Note: the PDK is modified. The flow below ran on IHP SG13G2 with a modified .lib file, in which the cells' delays, pin capacitances and power were randomly rescaled. The results are therefore not those of the original IHP SG13G2. The other PDK files (.lef, .gds, wire RC) are unchanged.

### config.mk
export PLATFORM = ihp-sg13g2
export DESIGN_NAME = rgmii_rx_ctrl
export DESIGN_NICKNAME = d
export VERILOG_FILES = /design/src/rtl/rgmii_pkg.sv /design/src/rtl/rgmii_rx_inband.sv /design/src/rtl/rgmii_rx_ctrl.sv
export SDC_FILE = /design/constraint.sdc
export NUM_CORES = 1
export LEC_CHECK = 0
export BUFFER_PORTS_ARGS = -buffer_cell sg13g2_buf_2
export CAP_MARGIN = 20
export CELL_PAD_IN_SITES_DETAIL_PLACEMENT = 1
export CELL_PAD_IN_SITES_GLOBAL_PLACEMENT = 1
export CORE_MARGIN = 20
export CORE_UTILIZATION = 44
export CTS_BUF_LIST = sg13g2_buf_2
export CTS_CLUSTER_SIZE = 5
export DETAILED_ROUTE_END_ITERATION = 10
export LIB_FILES = /design/modified/sg13g2_stdcell_typ_1p20V_25C.lib
export PLACE_DENSITY_LB_ADDON = 0.2
export SLEW_MARGIN = 20
export SYNTH_ARGS = -nofsm -noshare
export SYNTH_HDL_FRONTEND = slang
export SYNTH_HIERARCHICAL = 1
export SYNTH_SLANG_ARGS = --single-unit
### constraint.sdc
create_clock -name i_clk -period 1.1 [get_ports i_clk]
set_clock_uncertainty 0.15 [all_clocks]
set_input_delay 0.33 -clock i_clk [delete_from_list [all_inputs] [get_ports i_clk]]
set_output_delay 0.33 -clock i_clk [all_outputs]
set_load 0.02 [all_outputs]
### src/rtl/rgmii_pkg.sv
// Shared types and constants for the RGMII receive path: FSM states, framing bytes
// and in-band speed encodings.
package rgmii_pkg;

    typedef enum logic [1:0] {
        IDLE = 2'd0,
        PRE  = 2'd1,
        DATA = 2'd2,
        DROP = 2'd3
    } rx_state_t;

    localparam logic [7:0] PREAMBLE_BYTE = 8'h55;
    localparam logic [7:0] SFD_BYTE      = 8'hD5;

    localparam logic [1:0] SPD_10  = 2'b00;
    localparam logic [1:0] SPD_100 = 2'b01;
    localparam logic [1:0] SPD_1G  = 2'b10;

    // Encoding 2'b11 is reserved and must not reach the status outputs.
    function automatic logic speed_valid(input logic [1:0] spd);
        return (spd == SPD_10) || (spd == SPD_100) || (spd == SPD_1G);
    endfunction

endpackage

### src/rtl/rgmii_rx_inband.sv
// In-band link/speed/duplex decoder with two-sample debounce. Only built when
// RGMII_INBAND_STATUS_EN is defined.
`ifdef RGMII_INBAND_STATUS_EN
module rgmii_rx_inband
    import rgmii_pkg::*;
(
    input  logic       clk,
    input  logic       reset,
    input  logic       sample,
    input  logic [3:0] nibble,
    output logic       link_up,
    output logic [1:0] speed,
    output logic       full_duplex
);

    logic [3:0] prev_nibble;
    logic       prev_ok;

    // A non-qualifying cycle breaks the run, so two matches must be back to back.
    always_ff @(posedge clk) begin
        if (reset) begin
            prev_nibble <= 4'h0;
            prev_ok     <= 1'b0;
            link_up     <= 1'b0;
            speed       <= SPD_10;
            full_duplex <= 1'b0;
        end else if (sample) begin
            prev_nibble <= nibble;
            prev_ok     <= 1'b1;
            if (prev_ok && (prev_nibble == nibble) && speed_valid(nibble[2:1])) begin
                link_up     <= nibble[0];
                speed       <= nibble[2:1];
                full_duplex <= nibble[3];
            end
        end else begin
            prev_ok <= 1'b0;
        end
    end

endmodule
`endif

### src/rtl/rgmii_rx_ctrl.sv
// RGMII receive sequencer: rebuilds bytes from DDR samples, strips preamble/SFD and
// delimits frames. Define RGMII_INBAND_STATUS_EN to decode in-band link status.
module rgmii_rx_ctrl
    import rgmii_pkg::*;
#(
    parameter int MAX_FRAME_LEN = 1536,
    parameter int LGMAXLEN      = 11,
    parameter int MIN_PREAMBLE  = 1
) (
    input  logic       i_clk,
    input  logic       i_reset,
    input  logic [3:0] i_rxd_lo,
    input  logic [3:0] i_rxd_hi,
    input  logic [1:0] i_rxctl,
    output logic       o_valid,
    output logic [7:0] o_data,
    output logic       o_last,
    output logic       o_abort,
    output logic       o_link_up,
    output logic [1:0] o_speed,
    output logic       o_full_duplex
);

    // Output stream: o_valid marks o_data for exactly one cycle and there is no
    // ready; the consumer must take every valid byte. o_last rides with the final
    // valid byte of a good frame, o_abort is a standalone pulse with o_valid low.

    logic [7:0] r_byte;
    logic       r_dv;
    logic       r_er;

    always_ff @(posedge i_clk) begin
        if (i_reset) begin
            r_byte <= 8'h00;
            r_dv   <= 1'b0;
            r_er   <= 1'b0;
        end else begin
            r_byte <= {i_rxd_hi, i_rxd_lo};
            r_dv   <= i_rxctl[0];
            r_er   <= i_rxctl[0] ^ i_rxctl[1];
        end
    end

    rx_state_t           state, state_nx;
    logic [2:0]          pcnt, pcnt_nx;
    logic [LGMAXLEN-1:0] bcnt, bcnt_nx;
    logic [7:0]          hold, hold_nx;
    logic                hold_full, hold_full_nx;
    logic                emit, emit_last, emit_abort;
    logic                good;

    // er is only meaningful with dv; dv=0 with er=1 is carrier extend and frames like idle.
    assign good = r_dv && !r_er;

    always_comb begin
        state_nx     = state;
        pcnt_nx      = pcnt;
        bcnt_nx      = bcnt;
        hold_nx      = hold;
        hold_full_nx = hold_full;
        emit         = 1'b0;
        emit_last    = 1'b0;
        emit_abort   = 1'b0;
        case (state)
            IDLE: begin
                if (good && (r_byte == PREAMBLE_BYTE)) begin
                    state_nx = PRE;
                    pcnt_nx  = 3'd1;
                end else if (r_dv) begin
                    state_nx = DROP;
                end
            end
            PRE: begin
                if (!r_dv) begin
                    state_nx = IDLE;
                end else if (good && (r_byte == PREAMBLE_BYTE)) begin
                    if (pcnt != 3'd7) begin
                        pcnt_nx = pcnt + 3'd1;
                    end
                end else if (good && (r_byte == SFD_BYTE) && (pcnt >= 3'(MIN_PREAMBLE))) begin
                    state_nx     = DATA;
                    bcnt_nx      = '0;
                    hold_full_nx = 1'b0;
                end else begin
                    state_nx = DROP;
                end
            end
            DATA: begin
                // One byte is always held back so the end of frame can tag it with o_last.
                if (!r_dv) begin
                    state_nx     = IDLE;
                    hold_full_nx = 1'b0;
                    if (hold_full) begin
                        emit      = 1'b1;
                        emit_last = 1'b1;
                    end else begin
                        emit_abort = 1'b1;
                    end
                end else if (r_er || (bcnt == LGMAXLEN'(MAX_FRAME_LEN))) begin
                    state_nx     = DROP;
                    hold_full_nx = 1'b0;
                    emit_abort   = 1'b1;
                end else begin
                    emit         = hold_full;
                    hold_nx      = r_byte;
                    hold_full_nx = 1'b1;
                    bcnt_nx      = bcnt + 1'b1;
                end
            end
            DROP: begin
                if (!r_dv) begin
                    state_nx = IDLE;
                end
            end
            default: begin
                state_nx = IDLE;
            end
        endcase
    end

    always_ff @(posedge i_clk) begin
        if (i_reset) begin
            state     <= IDLE;
            pcnt      <= 3'd0;
            bcnt      <= '0;
            hold      <= 8'h00;
            hold_full <= 1'b0;
            o_valid   <= 1'b0;
            o_last    <= 1'b0;
            o_abort   <= 1'b0;
            o_data    <= 8'h00;
        end else begin
            state     <= state_nx;
            pcnt      <= pcnt_nx;
            bcnt      <= bcnt_nx;
            hold      <= hold_nx;
            hold_full <= hold_full_nx;
            o_valid   <= emit;
            o_last    <= emit_last;
            o_abort   <= emit_abort;
            if (emit) begin
                o_data <= hold;
            end
        end
    end

`ifdef RGMII_INBAND_STATUS_EN
    logic inband_sample;

    // Status nibbles are repeated on both edges during normal inter-frame idle.
    assign inband_sample = (state == IDLE) && !r_dv && !r_er && (r_byte[3:0] == r_byte[7:4]);

    rgmii_rx_inband u_inband (
        .clk         (i_clk),
        .reset       (i_reset),
        .sample      (inband_sample),
        .nibble      (r_byte[3:0]),
        .link_up     (o_link_up),
        .speed       (o_speed),
        .full_duplex (o_full_duplex)
    );
`else
    assign o_link_up     = 1'b0;
    assign o_speed       = SPD_10;
    assign o_full_duplex = 1'b0;
`endif

endmodule

### ihp-sg13g2_excerpts/config.mk
# Excerpt of ihp-sg13g2/config.mk
# The design's config.mk overrides what is set with ?=.
export DONT_USE_CELLS += \
sg13g2_lgcp_1 \
sg13g2_sighold \
sg13g2_slgcp_1 \
sg13g2_dfrbp_2
export MIN_ROUTING_LAYER    ?= Metal2
export MAX_ROUTING_LAYER    ?= Metal5
### ihp-sg13g2_excerpts/tech.lef
# Excerpt of ihp-sg13g2/lef/sg13g2_tech.lef
LAYER Metal2
  TYPE ROUTING ;
  DIRECTION VERTICAL ;
  PITCH 0.48 ;
  WIDTH 0.20 ;
END Metal2
LAYER Metal3
  TYPE ROUTING ;
  DIRECTION HORIZONTAL ;
  PITCH 0.42 ;
  WIDTH 0.20 ;
END Metal3
LAYER Metal4
  TYPE ROUTING ;
  DIRECTION VERTICAL ;
  PITCH 0.48 ;
  WIDTH 0.20 ;
END Metal4
LAYER Metal5
  TYPE ROUTING ;
  DIRECTION HORIZONTAL ;
  PITCH 0.42 ;
  WIDTH 0.20 ;
END Metal5
# Excerpt of ihp-sg13g2/lef/sg13g2_stdcell.lef
SITE CoreSite
  CLASS CORE ;
  SIZE 0.48 BY 3.78 ;
END CoreSite
### ihp-sg13g2_excerpts/setRC.tcl
# Excerpt of ihp-sg13g2/setRC.tcl
# Resistance in kohm and capacitance in pF, per um of wire. Final timing uses extracted values instead.
set_layer_rc -layer Metal2 -resistance 2.53519E-03 -capacitance 1.69121E-04
set_layer_rc -layer Metal3 -resistance 1.54329E-03 -capacitance 1.82832E-04
set_layer_rc -layer Metal4 -resistance 6.31424E-04 -capacitance 1.66454E-04
set_layer_rc -layer Metal5 -resistance 6.84051E-04 -capacitance 8.57431E-05
set_wire_rc -signal -resistance 2.07259E-03 -capacitance 1.73072E-04
set_wire_rc -clock -resistance 2.48603E-03 -capacitance 1.44812E-04
### ihp-sg13g2_excerpts/modified/cells.lib
/* modified .lib (not the original values) */
/* An excerpt, not the whole library; the values are the modified ones that the flow read. Cells:
   for some kinds of gate, the type with the most total area after synthesis of run 1. Some cells of
   the worst setup path after synthesis of run 1 are included. Some of that path's arcs have their
   delay table, with only the index points near the path's slews and loads. Where several tables fit
   an arc's edges, the slowest sets its delay; tables that set no delay on this path are left out.
   Further tables are examples, with their first few index points only. Other cells, attributes and
   tables are omitted. */
/* /design/modified/sg13g2_stdcell_typ_1p20V_25C.lib (modified) */
library (sg13g2_stdcell_typ_1p20V_25C) {
  delay_model : table_lookup;
  capacitive_load_unit (1,pf);
  leakage_power_unit : "1pW";
  time_unit : "1ns";
  voltage_unit : "1V";
  nom_voltage : 1.2;
  power_lut_template (POWER_7x7ds1) {
    variable_1 : input_transition_time;
    variable_2 : total_output_net_capacitance;
  }
  lu_table_template (TIMING_DELAY_7x7ds1) {
    variable_1 : input_net_transition;
    variable_2 : total_output_net_capacitance;
  }
  power_lut_template (passive_POWER_7x1ds1) {
    variable_1 : input_transition_time;
  }
  cell (sg13g2_a21oi_1) {
    area : 9.072;
    cell_leakage_power : 91.5816;
    pin (Y) {
      direction : "output";
      function : "!((A1*A2)+B1)";
      max_capacitance : 0.3;
      timing () {
        related_pin : "B1";
        timing_sense : negative_unate;
        timing_type : combinational;
        when : "(A1 * !A2)";
        cell_fall (TIMING_DELAY_7x7ds1) {
          index_1 ("0.0186, 0.0966");
          index_2 ("0.001, 0.0234");
          values ( \
            "0.0180315, 0.060226", \
            "0.0356793, 0.0976236" \
          );
        }
      }
    }
    pin (A1) {
      direction : "input";
      capacitance : 0.00247141;
      rise_capacitance : 0.00244845;
      fall_capacitance : 0.00249437;
    }
    pin (A2) {
      direction : "input";
      capacitance : 0.00250058;
      rise_capacitance : 0.00253857;
      fall_capacitance : 0.00246259;
    }
    pin (B1) {
      direction : "input";
      capacitance : 0.0023602;
      rise_capacitance : 0.00241802;
      fall_capacitance : 0.00230239;
    }
  }
  cell (sg13g2_and2_1) {
    area : 9.072;
    cell_leakage_power : 99.0792;
    pin (X) {
      direction : "output";
      function : "(A*B)";
      max_capacitance : 0.3;
      timing () {
        related_pin : "A";
        timing_sense : positive_unate;
        timing_type : combinational;
        cell_rise (TIMING_DELAY_7x7ds1) {
          index_1 ("0.0186, 0.0966");
          index_2 ("0.001, 0.0234, 0.039");
          values ( \
            "0.0563529, 0.11482, 0.151967", \
            "0.0837141, 0.143008, 0.180091" \
          );
        }
      }
    }
    pin (A) {
      direction : "input";
      capacitance : 0.00211032;
      rise_capacitance : 0.00211183;
      fall_capacitance : 0.00210881;
    }
    pin (B) {
      direction : "input";
      capacitance : 0.00210498;
      rise_capacitance : 0.00214928;
      fall_capacitance : 0.00206067;
    }
  }
  cell (sg13g2_buf_1) {
    area : 7.2576;
    cell_leakage_power : 79.4282;
    pin (X) {
      direction : "output";
      function : "A";
      max_capacitance : 0.3;
    }
    pin (A) {
      direction : "input";
      capacitance : 0.00242183;
      rise_capacitance : 0.00245322;
      fall_capacitance : 0.00239043;
    }
  }
  cell (sg13g2_buf_4) {
    area : 14.5152;
    pin (X) {
      direction : "output";
      function : "A";
      max_capacitance : 1.2;
      timing () {
        related_pin : "A";
        timing_sense : positive_unate;
        timing_type : combinational;
        cell_rise (TIMING_DELAY_7x7ds1) {
          index_1 ("0.0186, 0.0966");
          index_2 ("0.001, 0.0936");
          values ( \
            "0.0524384, 0.108389", \
            "0.0832959, 0.140122" \
          );
        }
      }
    }
    pin (A) {
      direction : "input";
      capacitance : 0.0039613;
      rise_capacitance : 0.00412934;
      fall_capacitance : 0.00379327;
    }
  }
  cell (sg13g2_dfrbpq_1) {
    area : 48.9888;
    cell_leakage_power : 372.677;
    pin (Q) {
      direction : "output";
      function : "IQ";
      max_capacitance : 0.3;
      timing () {
        related_pin : "CLK";
        timing_sense : non_unate;
        timing_type : rising_edge;
        cell_rise (TIMING_DELAY_7x7ds1) {
          index_1 ("0.0186, 0.0966");
          index_2 ("0.001, 0.0234, 0.039");
          values ( \
            "0.132865, 0.188323, 0.225141", \
            "0.164801, 0.220747, 0.257664" \
          );
        }
      }
    }
    pin (CLK) {
      direction : "input";
      capacitance : 0.00296356;
      rise_capacitance : 0.0031772;
      fall_capacitance : 0.0027143;
      internal_power () {
        rise_power (passive_POWER_7x1ds1) {
          index_1 ("0.0186, 0.0966");
          values ( \
            "0.0128143, 0.0123662" \
          );
        }
      }
    }
    pin (D) {
      direction : "input";
      capacitance : 0.00151899;
      rise_capacitance : 0.0015082;
      fall_capacitance : 0.0015298;
    }
    pin (RESET_B) {
      direction : "input";
      capacitance : 0.00544273;
      rise_capacitance : 0.00545335;
      fall_capacitance : 0.00543387;
    }
    ff (IQ,IQN) {
      clear : "RESET_B'";
      clocked_on : "CLK";
      next_state : "D";
    }
  }
  cell (sg13g2_inv_1) {
    area : 5.4432;
    cell_leakage_power : 37.8019;
    pin (Y) {
      direction : "output";
      function : "!(A)";
      max_capacitance : 0.3;
      timing () {
        related_pin : "A";
        timing_sense : negative_unate;
        timing_type : combinational;
        cell_rise (TIMING_DELAY_7x7ds1) {
          index_1 ("0.0186, 0.0966");
          index_2 ("0.001, 0.0234");
          values ( \
            "0.0123388, 0.0509381", \
            "0.0239, 0.0764274" \
          );
        }
      }
    }
    pin (A) {
      direction : "input";
      capacitance : 0.0030395;
      rise_capacitance : 0.00309435;
      fall_capacitance : 0.00298465;
    }
  }
  cell (sg13g2_mux2_1) {
    area : 18.144;
    cell_leakage_power : 199.535;
    pin (X) {
      direction : "output";
      function : "(!S*A0)+(S*A1)";
      max_capacitance : 0.3;
      timing () {
        related_pin : "A0";
        timing_sense : positive_unate;
        timing_type : combinational;
        cell_rise (TIMING_DELAY_7x7ds1) {
          index_1 ("0.0186, 0.0966");
          index_2 ("0.001, 0.0234, 0.039");
          values ( \
            "0.0762072, 0.144328, 0.187146", \
            "0.110464, 0.178905, 0.221816" \
          );
        }
      }
    }
    pin (A0) {
      direction : "input";
      capacitance : 0.00255811;
      rise_capacitance : 0.00259717;
      fall_capacitance : 0.00251903;
    }
    pin (A1) {
      direction : "input";
      capacitance : 0.00265384;
      rise_capacitance : 0.00269275;
      fall_capacitance : 0.00261493;
    }
    pin (S) {
      direction : "input";
      capacitance : 0.00464629;
      rise_capacitance : 0.00468886;
      fall_capacitance : 0.00460371;
    }
  }
  cell (sg13g2_nand2_1) {
    area : 7.2576;
    cell_leakage_power : 70.6837;
    pin (Y) {
      direction : "output";
      function : "!(A*B)";
      max_capacitance : 0.3;
      internal_power () {
        related_pin : "B";
        rise_power (POWER_7x7ds1) {
          index_1 ("0.0186, 0.0966, 0.174");
          index_2 ("0.001, 0.0234, 0.039");
          values ( \
            "0.00184142, 0.0019807, 0.0019574", \
            "0.00169741, 0.0018522, 0.0018571", \
            "0.00180724, 0.00179398, 0.00182901" \
          );
        }
      }
    }
    pin (A) {
      direction : "input";
      capacitance : 0.00314566;
      rise_capacitance : 0.00319113;
      fall_capacitance : 0.0031002;
    }
    pin (B) {
      direction : "input";
      capacitance : 0.00324615;
      rise_capacitance : 0.00337467;
      fall_capacitance : 0.00311762;
    }
  }
  cell (sg13g2_nand2b_1) {
    area : 9.072;
    pin (Y) {
      direction : "output";
      function : "!(!A_N*B)";
      max_capacitance : 0.3;
      timing () {
        related_pin : "B";
        timing_sense : negative_unate;
        timing_type : combinational;
        cell_fall (TIMING_DELAY_7x7ds1) {
          index_1 ("0.0186, 0.0966, 0.174");
          index_2 ("0.001, 0.0234, 0.039");
          values ( \
            "0.024606, 0.0861289, 0.1277", \
            "0.0397599, 0.109178, 0.151351", \
            "0.0490268, 0.12924, 0.173514" \
          );
        }
      }
    }
    pin (A_N) {
      direction : "input";
      capacitance : 0.00244398;
      rise_capacitance : 0.00247659;
      fall_capacitance : 0.00241136;
    }
    pin (B) {
      direction : "input";
      capacitance : 0.00329765;
      rise_capacitance : 0.00342664;
      fall_capacitance : 0.00316867;
    }
  }
  cell (sg13g2_nor2b_1) {
    area : 9.072;
    cell_leakage_power : 82.0625;
    pin (Y) {
      direction : "output";
      function : "!(A+!B_N)";
      max_capacitance : 0.3;
      internal_power () {
        related_pin : "B_N";
        rise_power (POWER_7x7ds1) {
          index_1 ("0.0186, 0.0966");
          index_2 ("0.001, 0.0234");
          values ( \
            "0.00467145, 0.00485052", \
            "0.00456478, 0.004794" \
          );
        }
      }
    }
    pin (A) {
      direction : "input";
      capacitance : 0.00292348;
      rise_capacitance : 0.00299738;
      fall_capacitance : 0.00284958;
    }
    pin (B_N) {
      direction : "input";
      capacitance : 0.00226593;
      rise_capacitance : 0.00229613;
      fall_capacitance : 0.00223574;
    }
  }
  cell (sg13g2_nor4_2) {
    area : 21.7728;
    pin (Y) {
      direction : "output";
      function : "!(A+B+C+D)";
      max_capacitance : 0.6;
      timing () {
        related_pin : "B";
        timing_sense : negative_unate;
        timing_type : combinational;
        cell_rise (TIMING_DELAY_7x7ds1) {
          index_1 ("0.0186, 0.0966");
          index_2 ("0.001, 0.0468");
          values ( \
            "0.0776735, 0.278283", \
            "0.0961936, 0.297773" \
          );
        }
      }
    }
    pin (A) {
      direction : "input";
      capacitance : 0.00575888;
      rise_capacitance : 0.00569235;
      fall_capacitance : 0.0058254;
    }
    pin (B) {
      direction : "input";
      capacitance : 0.00571716;
      rise_capacitance : 0.00569981;
      fall_capacitance : 0.0057345;
    }
    pin (C) {
      direction : "input";
      capacitance : 0.00567206;
      rise_capacitance : 0.00570015;
      fall_capacitance : 0.00564397;
    }
    pin (D) {
      direction : "input";
      capacitance : 0.00553397;
      rise_capacitance : 0.00571868;
      fall_capacitance : 0.00534926;
    }
  }
  cell (sg13g2_o21ai_1) {
    area : 9.072;
    cell_leakage_power : 88.648;
    pin (Y) {
      direction : "output";
      function : "!((A1+A2)*B1)";
      max_capacitance : 0.3;
      timing () {
        related_pin : "A1";
        timing_sense : negative_unate;
        timing_type : combinational;
        cell_rise (TIMING_DELAY_7x7ds1) {
          index_1 ("0.0186, 0.0966, 0.174");
          index_2 ("0.001, 0.0234");
          values ( \
            "0.0528048, 0.176665", \
            "0.0753252, 0.202265", \
            "0.0899684, 0.224174" \
          );
        }
      }
    }
    pin (A1) {
      direction : "input";
      capacitance : 0.00306811;
      rise_capacitance : 0.0031524;
      fall_capacitance : 0.00298382;
    }
    pin (A2) {
      direction : "input";
      capacitance : 0.00303995;
      rise_capacitance : 0.00321006;
      fall_capacitance : 0.00286983;
    }
    pin (B1) {
      direction : "input";
      capacitance : 0.00292076;
      rise_capacitance : 0.00300265;
      fall_capacitance : 0.00283887;
    }
  }
  cell (sg13g2_or2_1) {
    area : 9.072;
    cell_leakage_power : 80.4265;
    pin (X) {
      direction : "output";
      function : "(A+B)";
      max_capacitance : 0.3;
    }
    pin (A) {
      direction : "input";
      capacitance : 0.00261688;
      rise_capacitance : 0.00260686;
      fall_capacitance : 0.00262688;
    }
    pin (B) {
      direction : "input";
      capacitance : 0.00243495;
      rise_capacitance : 0.0024899;
      fall_capacitance : 0.00237999;
    }
  }
  cell (sg13g2_or4_1) {
    area : 14.5152;
    pin (X) {
      direction : "output";
      function : "(A+B+C+D)";
      max_capacitance : 0.3;
      timing () {
        related_pin : "C";
        timing_sense : positive_unate;
        timing_type : combinational;
        cell_fall (TIMING_DELAY_7x7ds1) {
          index_1 ("0.0186, 0.0966");
          index_2 ("0.001, 0.0234, 0.039");
          values ( \
            "0.137978, 0.209888, 0.244578", \
            "0.159248, 0.231689, 0.266237" \
          );
        }
      }
    }
    pin (A) {
      direction : "input";
      capacitance : 0.00274312;
      rise_capacitance : 0.00275708;
      fall_capacitance : 0.00272916;
    }
    pin (B) {
      direction : "input";
      capacitance : 0.00264698;
      rise_capacitance : 0.00268419;
      fall_capacitance : 0.00260978;
    }
    pin (C) {
      direction : "input";
      capacitance : 0.00261225;
      rise_capacitance : 0.00266629;
      fall_capacitance : 0.00255823;
    }
    pin (D) {
      direction : "input";
      capacitance : 0.00252523;
      rise_capacitance : 0.00263576;
      fall_capacitance : 0.00241469;
    }
  }
  cell (sg13g2_tiehi) {
    area : 7.2576;
    cell_leakage_power : 34.8397;
    pin (L_HI) {
      direction : "output";
      function : "1";
    }
  }
  cell (sg13g2_xnor2_1) {
    area : 14.5152;
    cell_leakage_power : 151.918;
    pin (Y) {
      direction : "output";
      function : "!(A^B)";
      max_capacitance : 0.3;
      timing () {
        related_pin : "A";
        timing_sense : non_unate;
        timing_type : combinational;
        cell_rise (TIMING_DELAY_7x7ds1) {
          index_1 ("0.0186, 0.0966");
          index_2 ("0.001, 0.0234");
          values ( \
            "0.0326377, 0.111849", \
            "0.0491627, 0.13115" \
          );
        }
      }
    }
    pin (A) {
      direction : "input";
      capacitance : 0.00511583;
      rise_capacitance : 0.00514603;
      fall_capacitance : 0.00508563;
    }
    pin (B) {
      direction : "input";
      capacitance : 0.00463036;
      rise_capacitance : 0.00464975;
      fall_capacitance : 0.00461098;
    }
  }
}
# results with the modified .lib
### Word-level counts from Yosys, hierarchy flattened

Index checks and enable logic that the tools add are counted.

* flip-flop bits (word level): 46

* $add $sub $neg: 2
* magnitude comparators: 1
* eq/ne operators: 19
* multiplexer cells: 33
* bitwise operators: 3
* reduce and logical (&&, ||, !) cells: 16

Operators with widths (number)
* $mux W11: 5
* $pmux W11 S2: 1
* $ne A2 B2 Y1 const B: 9
* $mux W2: 7
* $mux W1: 13
* $mux W3: 4
* $ne A3 B3 Y1 const B: 4
* $add A11 B1 Y11 const B: 1
* $eq A11 B11 Y1 const B: 1
* $eq A8 B7 Y1 const B: 1
* $eq A8 B8 Y1 const B: 1
* $pmux W2 S4: 1
* $reduce_and A4 Y1: 2
* $pmux W3 S2: 1
* $reduce_and A6 Y1: 1
* $reduce_and A5 Y1: 1
* $eq A2 B2 Y1 const B: 2
* $logic_and A1 B1 Y1: 4
* $reduce_bool A2 Y1: 2
* $add A3 B1 Y3 const B: 1
* $ge A3 B1 Y1 const B: 1
* $reduce_and A3 Y1: 1
* $reduce_or A3 Y1: 1
* $eq A2 B1 Y1 const B: 1
* 7 further kinds: 8

### Longest topological paths before layout

Gate-level depths: netlist of run 1.

* depth in word-level cells: 8
* depth in mapped cells: 6
* mapped depth without buffers: 5

### Worst setup path before layout of run 1

OpenSTA, ideal clock, no wires.

* path kind: register to register
* start: reg r_dv
* end: reg bcnt[6]
* arrival time: 0.710 ns
* setup slack: 0.137 ns
* cell stages (with the launch flop): 7
* path buffers: 1
* clock period less this slack: 0.963 ns
* cells stage by stage: dfrbpq_1 > nand2b_1 > or4_1 > nor4_2 > or2_1 > buf_4 > a21oi_1

* word-level cells in the longest chain between the ends: 5

Ends and longest elaborated chain
* start, declared: line rgmii_rx_ctrl.sv:29 `logic r_dv;`
* start signal, assigned: line rgmii_rx_ctrl.sv:39 `r_dv <= i_rxctl[0];`
* $logic_and A1 B1 Y1: line rgmii_rx_ctrl.sv:53 `assign good = r_dv && !r_er;`
* $logic_and A1 B1 Y1 (2 in series): line rgmii_rx_ctrl.sv:80 `end else if (good && (r_byte == SFD_BYTE) && (pcnt >= 3'(MIN_PREAMBLE))) begin`
* $ne A2 B2 Y1 (no line)
* $reduce_and A6 Y1 (no line) (*)
* end signal, assigned: line rgmii_rx_ctrl.sv:135 `bcnt <= bcnt_nx;`
* end, declared: line rgmii_rx_ctrl.sv:46 `logic [LGMAXLEN-1:0] bcnt, bcnt_nx;`

Every way passes the cells marked *; elsewhere a longest branch is shown, timed or not.
A chain may end at the register's enable or synchronous reset.

### Worst setup path after layout of run 1

* start: reg bcnt[0]
* end: reg o_data[0]

* word-level cells in the longest chain between the ends: 5

Ends and longest elaborated chain
* $eq A11 B11 Y1: line rgmii_rx_ctrl.sv:99 `end else if (r_er || (bcnt == LGMAXLEN'(MAX_FRAME_LEN))) begin`
* $logic_or A1 B1 Y1: line rgmii_rx_ctrl.sv:99
* $mux W1: line rgmii_rx_ctrl.sv:99
* $mux W1: line rgmii_rx_ctrl.sv:90 `if (!r_dv) begin`
* $mux W1: line rgmii_rx_ctrl.sv:64 `case (state)`
* end signal, assigned: line rgmii_rx_ctrl.sv:142 `o_data <= hold;`
* end, declared: line rgmii_rx_ctrl.sv:16 `output logic [7:0] o_data,`

No other way between the ends.

### The excerpt's cells in the synthesized netlist of run 1

Cells by type
* dfrbpq_1: number 46, total area 2253.5 um^2
* nor2b_1: number 32, total area 290.3 um^2
* nand2_1: number 26, total area 188.7 um^2
* mux2_1: number 8, total area 145.2 um^2
* a21oi_1: number 13, total area 117.9 um^2
* xnor2_1: number 5, total area 72.6 um^2
* buf_1: number 9, total area 65.3 um^2
* nand2b_1: number 6, total area 54.4 um^2
* inv_1: number 8, total area 43.5 um^2
* nor4_2: number 2, total area 43.5 um^2
* o21ai_1: number 4, total area 36.3 um^2
* buf_4: number 2, total area 29.0 um^2
* and2_1: number 3, total area 27.2 um^2
* or2_1: number 3, total area 27.2 um^2
* or4_1: number 1, total area 14.5 um^2
* tiehi: number 1, total area 7.3 um^2
* types not in the excerpt (17): number 50, total area 533.4 um^2
* all cells: number 219, total area 3949.9 um^2

### Worst setup path after synthesis of run 1, arc by arc

OpenSTA, ideal clock, no wires.

* path kind: register to register
* launch clock arrival: 0.0000 ns

Arc by arc
* dfrbpq_1: timing arc CLK to Q, edges rise to rise, input slew 0.0000 ns, load 0.0202 pF, cell delay 0.1726 ns
* nand2b_1: timing arc B to Y, edges rise to fall, input slew 0.0771 ns, load 0.0054 pF, cell delay 0.0492 ns
* or4_1: timing arc C to X, edges fall to fall, input slew 0.0332 ns, load 0.0139 pF, cell delay 0.1834 ns
* nor4_2: timing arc B to Y, edges fall to rise, input slew 0.0637 ns, load 0.0104 pF, cell delay 0.1296 ns
* or2_1: timing arc B to X, edges rise to rise, input slew 0.1092 ns, load 0.0041 pF, cell delay 0.0823 ns
* buf_4: timing arc A to X, edges rise to rise, input slew 0.0254 ns, load 0.0265 pF, cell delay 0.0706 ns
* a21oi_1: timing arc B1 to Y, edges rise to fall, input slew 0.0322 ns, load 0.0015 pF, cell delay 0.0222 ns

* arrival time: 0.7098 ns
* data required time: 0.8471 ns
* setup slack: 0.1372 ns

# results with the modified .lib
==> summary.md, run 1 <==
| Metric | Value |
|---|---|
| Slew @ Worst Pin | 0.199 ns |
| Metal3 WL | 2930 um |
| Final Net Count | 321 |
| Cell Rows | 24 |
| Crit path max fanout | 8 |
| Outcome | finished clean |
| Largest net degree at the start of global routing | 9 |
| Non-Filler Instances | 309 |
| Port Buffers | 22 |
| Tap cells | 0 |
| Layout Cell Area excl Fill | 0.00468 mm^2 |
| DR pass1 iterations | 4 |
| Clock transition at the registers of the reported paths | 0.06 ns |
| RSZ-0062 raised after global routing | true |
| Synth top cells by count | 46 x dfrbpq_1, 32 x nor2b_1, 26 x nand2_1, 13 x a21oi_1, 11 x nor2_1 |
| CTS Buf Count | 9 |
| Worst-Skew Late Latency | 0.19 ns |
| Total gr overflow | 0 |
| Die Span X | 135 um |
| Register area share after synthesis | 57.1% |
| DPL Wire Length | 4840 um |
| P_leak | 145 nW |
| Starting Density | 46.0% |
| First-pass GRT wire length | 10400 um |
| Vias/cell | 5.18 |
| Final WL | 6320 um |
| Clk root buf | buf_2 |
| P per Cell Area | 694 mW/mm^2 |
| Max-fanout violation count | 0 |
| Vias in the first global route | 1768 |
| CTS tree | done |
| Clk buf depth | 2 |
| Initial DRC Count | 56 |
| Final Util | 54.5% |
| CP Class | flip-flop to flip-flop |
| Fin crit share | 94.6% |
| Worst slew margin | 92.1% |
| Vias | 1601 |
| Final routed DRC violation total | 0 |
| DP Area | 0.00456 mm^2 |
| Clk sinks | 46 |
| Hold_buf cts | 0 |
| #FFs+latches synth | 46 |
| Hold Crit Class | flip-flop to flip-flop |
| Cell area after synthesis | 0.00395 mm^2 |
| Top cells by area, synth | dfrbpq_1 57%, nor2b_1 7.3%, nand2_1 4.8%, mux2_1 3.7%, a21oi_1 3.0% |
| Endpoints failing setup | 0 |
| Arrival time worst endpoint | 0.97 ns |
| Synthesized area per cell | 18.0 um^2 |
| Netlist cell types | 33 |
| Cells after synthesis | 219 |
| Pins Over Slew Limit | 0 |
| Global-route usage over all layers | 5.18% |
| Area leader, netlist | dfrbpq_1 |
| Max-Cap Viols | 0 |
| Crit start category | flip-flop |
| Post-DR wirelength/cell | 20.4 um |
| Worst Path Required | 1.03 ns |
| Length of routed wiring on Metal2 | 3320 um |
| H-tree depth | 3 |
| Placed cell count | 297 |
| Final worst slack | 0.0592 ns |
| RePlAce Congestion | 0.497 |
| Placement Setup Slack | 0.0137 ns |
| Initial antenna violation count | 0 |
| FILL cells | 589 |
| Peak supply drop | 4270 uV |
| Synth-to-layout area growth | 18.4% |
| FMAX | 0.961 GHz |
| Core area | 0.00858 mm^2 |
| Die Area | 0.0182 mm^2 |
| Final hold vios | 0 |
| Post-synth top area share | 57.1% |
| Die Ht | 135 um |
| Metal4 wire length | 62 um |
| # diodes | 0 |
| Period minus WS final | 1.04 ns |
| Critical Path End Type | flip-flop |
| Setup TNS | 0 ns |
| Top-Level Pins | 27 |
| Predominant post-synthesis flop cell | dfrbpq_1 |
| Antenna Nets Post-Route | 0 |
| Count leader, synth | dfrbpq_1 |
| Synth warn | 3 |
| Share of cells above drive strength 1 | 14.2% |
## path summary, 6_finish.rpt
| path | from | to | slack [ns] | depth (start not counted) |
|---|---|---|---|---|
| max | bcnt[0] | o_data[0] | 0.06 | 6 |
| max reg2reg | bcnt[0] | o_data[0] | 0.06 | 6 |
| min | r_byte[1] | hold[1] | 0.08 | 2 |
| min reg2reg | r_byte[1] | hold[1] | 0.08 | 2 |
## sequential cells by signal (all words and copies together) (netlist names), 2 cells and up
name / cells
pcnt: 3
bcnt: 11
r_byte: 8
o_data: 8
state: 2
hold: 8
## metrics by stage
stage          hold slack, ns  power, mW
2_1_floorplan          0.0653       2.76
3_3_place_gp           0.0727       2.79
3_5_place_dp           0.0748       2.79
4_1_cts                0.0870       3.26
5_1_grt                0.0792       3.34
6_report               0.0848       3.25
## report_power, final
group	switching, mW	internal [mW]	total (mW)
combinational	0.0666	0.0353	0.102
clock	0.363	0.128	0.491
sequential	0.00932	2.64	2.65
total	0.439	2.81	3.24
## cells in the final DEF (no fill, tap or decap), drive strengths merged, types with 5 or more instances in the layout
master / netlist / routed
a21oi: 14 / 14
mux2: 8 / 8
inv: 8 / 10
nand3: 6 / 6
dfrbpq: 46 / 46
nand2: 26 / 26
xnor2: 5 / 5
buf: 12 / 52
nand4: 5 / 5
nor2: 11 / 11
nand2b: 6 / 6
nor3: 5 / 5
tiehi: 1 / 46
nor2b: 32 / 32
## cell type report
cell class	instances	area [um^2]	share of cell area, %
tie	50	363	7.76
sequential	46	2260	48.3
clock inverter	2	10.9	0.233
clock buffer	9	81.6	1.75
multi-input combinational	151	1540	32.9
timing repair buffer	43	381	8.15
inverter	8	43.5	0.931
## kinds of logic (layout without fill, tap and decap cells)
group / Yosys count / after routing / synth area share, %
AND/OR/NAND/NOR: 109 / 109 / 25.3
flip-flops: 46 / 46 / 57.1
AO/OA/AOI/OAI: 25 / 25 / 6.57
buffers and inverters: 20 / 62 / 3.72
XOR/XNOR: 9 / 9 / 3.31
multiplexers: 8 / 8 / 3.67
other: 2 / 50 / 0.367
## worst max-delay path, cell delays in order (launching register included)
cell	delay, ns
dfrbpq_2	0.19
or2_1	0.10
nor4_2	0.13
nand2_1	0.06
a21o_1	0.10
buf_4	0.07
mux2_1	0.13
## metal layers
metal / part of all wire, % / track usage, % / vias to the layer above
Metal1: - / - / 889
Metal5: 0 / 0 / -
Metal2: 53 / 13.0 / 698
Metal4: 0.98 / 0 / 0
Metal3: 46 / 8.31 / 14
## what timing repair did
item,in CTS,in global routing
gates resized for setup,1,4
pin swaps,1,1
endpoints found under the hold margin,0,0
setup buffers,1,0
endpoints found under the setup margin,6,14
No activity file was read; power rests on OpenSTA's default activity.
==> run 2, diff against run 1 <==
--- a/config.mk
+++ b/config.mk
@@ -15,7 +15,7 @@
 export CTS_CLUSTER_SIZE = 5
 export DETAILED_ROUTE_END_ITERATION = 10
 export LIB_FILES = /design/modified/sg13g2_stdcell_typ_1p20V_25C.lib
-export PLACE_DENSITY_LB_ADDON = 0.2
+export PLACE_DENSITY = 0.74
 export SLEW_MARGIN = 20
 export SYNTH_ARGS = -nofsm -noshare
 export SYNTH_HDL_FRONTEND = slang
# results with the modified .lib
==> summary.md, run 2 (synthesis gave the netlist of run 1 again) <==
| Metric | Value |
|---|---|
| Worst slew margin | 92.3% |
| FMAX | 0.965 GHz |
| Clk sinks | 46 |
| P_leak | 144 nW |
| Hold Crit Class | flip-flop to flip-flop |
| Starting Density | 46.0% |
| Die Area | 0.0182 mm^2 |
| Buf/Inv on CP | 1 |
| Endpoints failing setup | 0 |
| Die Span X | 135 um |
| Final routed DRC violation total | 0 |
| Final Util | 54.7% |
| Crit start category | flip-flop |
| Crit path max fanout | 8 |
| Length of routed wiring on Metal2 | 3210 um |
| Final Net Count | 322 |
| Core area | 0.00858 mm^2 |
| Pins Over Slew Limit | 0 |
| CTS tree | done |
| DPL Wire Length | 4880 um |
| Post-DR wirelength/cell | 20.2 um |
| Worst Path Required | 1.03 ns |
| Clk buf depth | 2 |
| Slew @ Worst Pin | 0.194 ns |
| Metal4 wire length | 47 um |
| Initial DRC Count | 27 |
| Setup TNS | 0 ns |
| Global-route usage over all layers | 5.27% |
| Final WL | 6250 um |
| Largest net degree at the start of global routing | 9 |
| Total gr overflow | 0 |
| Hold_sp | r_byte[3] |
| Outcome | finished clean |
| Clk root buf | buf_2 |
| DR pass1 iterations | 4 |
| Peak supply drop | 5380 uV |
| Hold_buf cts | 0 |
| Vias | 1590 |
| Initial antenna violation count | 0 |
| Fin crit share | 94.2% |
| Max-Cap Viols | 0 |
| Clock transition at the registers of the reported paths | 0.06 ns |
| H-tree depth | 3 |
| Top reg by flops | bcnt |
| Reg-to-reg critical path startpoint | bcnt[4] |
| Commonest cells after routing, fill and taps aside | 46 x tiehi, 44 x dfrbpq_1, 34 x buf_2, 32 x nor2b_1, 26 x nand2_1 |
| Tap cells | 0 |
| Final hold vios | 0 |
| # diodes | 0 |
| Vias in the first global route | 1757 |
| Most common cell after layout, fill and taps aside | tiehi |
| Worst-Skew Late Latency | 0.18 ns |
| P per Cell Area | 692 mW/mm^2 |
| Cell Rows | 24 |
| Top-Level Pins | 27 |
| Total power | 3.24 mW |
| RSZ-0062 raised after global routing | true |
| Critical Path Slowest Stage Cell | dfrbpq_2 |
| Max-fanout violation count | 0 |
| RePlAce Congestion | 0.500 |
| CP Class | flip-flop to flip-flop |
| Synth-to-layout area growth | 18.7% |
| Port Buffers | 22 |
| Share of cells above drive strength 1 | 14.2% |
| Critical Path, Cell by Cell | or2_1 > nor4_2 > nand2_1 > a21o_1 > buf_4 > mux2_1 |
| CTS Buf Count | 9 |
| Crit-path leading delay family | simple AND/OR/NAND/NOR gates |
| Period minus WS final | 1.04 ns |
| Critical Path End Type | flip-flop |
| Arrival time worst endpoint | 0.97 ns |
| Die Ht | 135 um |
| Crit path from | bcnt[4] |
| Antenna Nets Post-Route | 0 |
| Max stage delay on crit path | 0.18 ns |
| First-pass GRT wire length | 10500 um |
| Metal3 WL | 3000 um |
| Vias/cell | 5.13 |
| Largest register FFs | 11 |
[run 2: area by class of cell]
type	instances	area, um^2
fill	589	3890
sequential	46	2260
multi-input combinational	151	1540
timing repair buffer	44	396
tie	50	363
clock buffer	9	81.6
inverter	8	43.5
clock inverter	2	10.9
[run 2: stage by stage]
step / instances / hold slack, ns / worst slack (ns) / instance area, um^2
floorplan: 267 / 0.0653 / 0.137 / 4300
global placement: 297 / 0.0742 / 0.0705 / 4570
detailed placement: 297 / 0.0751 / 0.0352 / 4570
CTS: 308 / 0.0877 / 0.00954 / 4660
global route: 310 / 0.0735 / -0.0227 / 4690
finish: 310 / 0.0842 / 0.0639 / 4690
[run 2: worst paths after layout]
check | depth (start not counted) | slack (ns) | endpoint
worst min-delay path | 2 | 0.08 | hold[3]
worst max register to register | 6 | 0.06 | o_data[4]
worst min register to register | 2 | 0.08 | hold[3]
worst max-delay path | 6 | 0.06 | o_data[4]
[run 2: routing by layer]
layer,GRT usage (%),vias to the layer above,share of wire [%]
Metal1,-,892,-
Metal2,12.8,684,51
Metal3,8.79,14,48
Metal4,0,0,0.75
Metal5,0,-,0
[run 2: what timing repair did]
item / in CTS / in global routing
setup endpoints to repair: 0 / 16
setup buffers: 0 / 2
gates resized for setup: 0 / 4
[run 2: report_power, final]
| group | switching [mW] | total (mW) | internal, mW |
|---|---|---|---|
| logic | 0.0654 | 0.101 | 0.0359 |
| clock network | 0.364 | 0.493 | 0.128 |
| registers | 0.00918 | 2.65 | 2.64 |
| total | 0.439 | 3.24 | 2.81 |
[run 2: worst min-delay path: stages, from the launching register on]
cell and delay, ns:
dfrbpq_1 0.16, nand2_1 0.02, a21oi_1 0.03
==> run 3, diff against run 2 <==
--- a/config.mk
+++ b/config.mk
@@ -16,6 +16,7 @@
 export DETAILED_ROUTE_END_ITERATION = 10
 export LIB_FILES = /design/modified/sg13g2_stdcell_typ_1p20V_25C.lib
 export PLACE_DENSITY = 0.74
+export RECOVER_POWER = 50
 export SLEW_MARGIN = 20
 export SYNTH_ARGS = -nofsm -noshare
 export SYNTH_HDL_FRONTEND = slang
# results with the modified .lib
==> summary.md, run 3 (synthesis gave the netlist of run 1 again) <==
| Metric | Value |
|---|---|
| Outcome | finished clean |
| CTS tree | done |
| Total gr overflow | 0 |
| Total power | 3.24 mW |
| RePlAce Congestion | 0.500 |
| Share of cells above drive strength 1 | 13.9% |
| Initial DRC Count | 29 |
| Clk buf depth | 2 |
| Worst-Skew Late Latency | 0.18 ns |
| CP Class | flip-flop to flip-flop |
| Clk sinks | 46 |
| Critical Path End Type | flip-flop |
| FMAX | 0.965 GHz |
| Antenna Nets Post-Route | 0 |
| DP Area | 0.00457 mm^2 |
| Pins Over Slew Limit | 0 |
| Max-fanout violation count | 0 |
| Cell Rows | 24 |
| Clock transition at the registers of the reported paths | 0.06 ns |
| Die Area | 0.0182 mm^2 |
| # diodes | 0 |
| Initial antenna violation count | 0 |
| Peak supply drop | 5380 uV |
| Most common cell after layout, fill and taps aside | tiehi |
| H-tree depth | 3 |
| FILL cells | 590 |
| RSZ-0062 raised after global routing | true |
| Top-Level Pins | 27 |
| DPL Wire Length | 4880 um |
| Worst slew margin | 92.3% |
| Slew @ Worst Pin | 0.194 ns |
| Final Net Count | 322 |
| Core area | 0.00858 mm^2 |
| Post-DR wirelength/cell | 20.1 um |
| Tap cells | 0 |
| Global-route usage over all layers | 5.27% |
| P per Cell Area | 692 mW/mm^2 |
| Endpoints failing setup | 0 |
| Worst Path Required | 1.03 ns |
| CTS Buf Count | 9 |
| Fin crit share | 94.2% |
| Synth-to-layout area growth | 18.6% |
| Starting Density | 46.0% |
| Setup TNS | 0 ns |
| Vias/cell | 5.13 |
| Vias | 1590 |
| Die Ht | 135 um |
| Final routed DRC violation total | 0 |
| Final WL | 6250 um |
| Commonest cells after routing, fill and taps aside | 46 x tiehi, 44 x dfrbpq_1, 33 x buf_2, 32 x nor2b_1, 26 x nand2_1 |
| Clk root buf | buf_2 |
| WHS | 0.0843 ns |
| Vias in the first global route | 1757 |
| Top reg by flops | bcnt |
| Largest register FFs | 11 |
| Die Span X | 135 um |
| P_leak | 144 nW |
| Largest net degree at the start of global routing | 9 |
| First-pass GRT wire length | 10500 um |
| Max-Cap Viols | 0 |
| Non-Filler Instances | 310 |
| Placed cell count | 297 |
| Arrival time worst endpoint | 0.97 ns |
| DR pass1 iterations | 4 |
| Period minus WS final | 1.04 ns |
| Port Buffers | 22 |
| Final hold vios | 0 |
| Layout Cell Area excl Fill | 0.00469 mm^2 |
| Hold Crit Class | flip-flop to flip-flop |
| Crit start category | flip-flop |
| Crit path max fanout | 8 |
==> run 3: layout make-up <==
type                       instances  area, um^2  area share, %
sequential                        46        2260           48.2
multi-input combinational        151        1540           32.8
timing repair buffer              44         394           8.40
tie                               50         363           7.74
clock buffer                       9        81.6           1.74
inverter                           8        43.5          0.929
clock inverter                     2        10.9          0.232
==> run 3: metal layers <==
| layer | share of wire (%) | wire (um) | vias to the layer above | GRT usage [%] |
|---|---|---|---|---|
| Metal4 | 0.75 | 47 | 0 | 0 |
| Metal5 | 0 | 0 | - | 0 |
| Metal3 | 48 | 3000 | 14 | 8.79 |
| Metal2 | 51 | 3200 | 684 | 12.8 |
| Metal1 | - | - | 892 | - |
==> run 3: metrics by stage <==
step,worst slack (ns),utilization (%)
6_report,0.0641,54.6
5_1_grt,-0.0227,54.6
4_1_cts,0.00954,54.4
3_5_place_dp,0.0352,53.3
3_3_place_gp,0.0705,53.3
2_1_floorplan,0.137,-
==> run 3: repair_timing <==
item | 4_1_cts | 5_1_grt
hold buffers | 0 | 0
endpoints found under the setup margin | 0 | 16
setup buffers | 0 | 2
hold endpoints to repair | 0 | 0
gates resized for setup | 0 | 4
==> run 3: worst max-delay path: stages, from the launching register on <==
cell and delay (ns):
dfrbpq_2 0.18, or2_1 0.10, nor4_2 0.13, nand2_1 0.07, a21o_1 0.11, buf_4 0.08, mux2_1 0.13
==> run 3: where the power goes <==
part,switching (mW),internal [mW]
registers,0.00918,2.64
clock network,0.365,0.128
logic,0.0653,0.0356
total,0.439,2.81
==> run 3: worst paths after layout <==
path / start / endpoint / slack (ns) / cells after the start
max: bcnt[4] / o_data[4] / 0.06 / 6
min: r_byte[3] / hold[3] / 0.08 / 2
max reg2reg: bcnt[4] / o_data[4] / 0.06 / 6
min reg2reg: r_byte[3] / hold[3] / 0.08 / 2
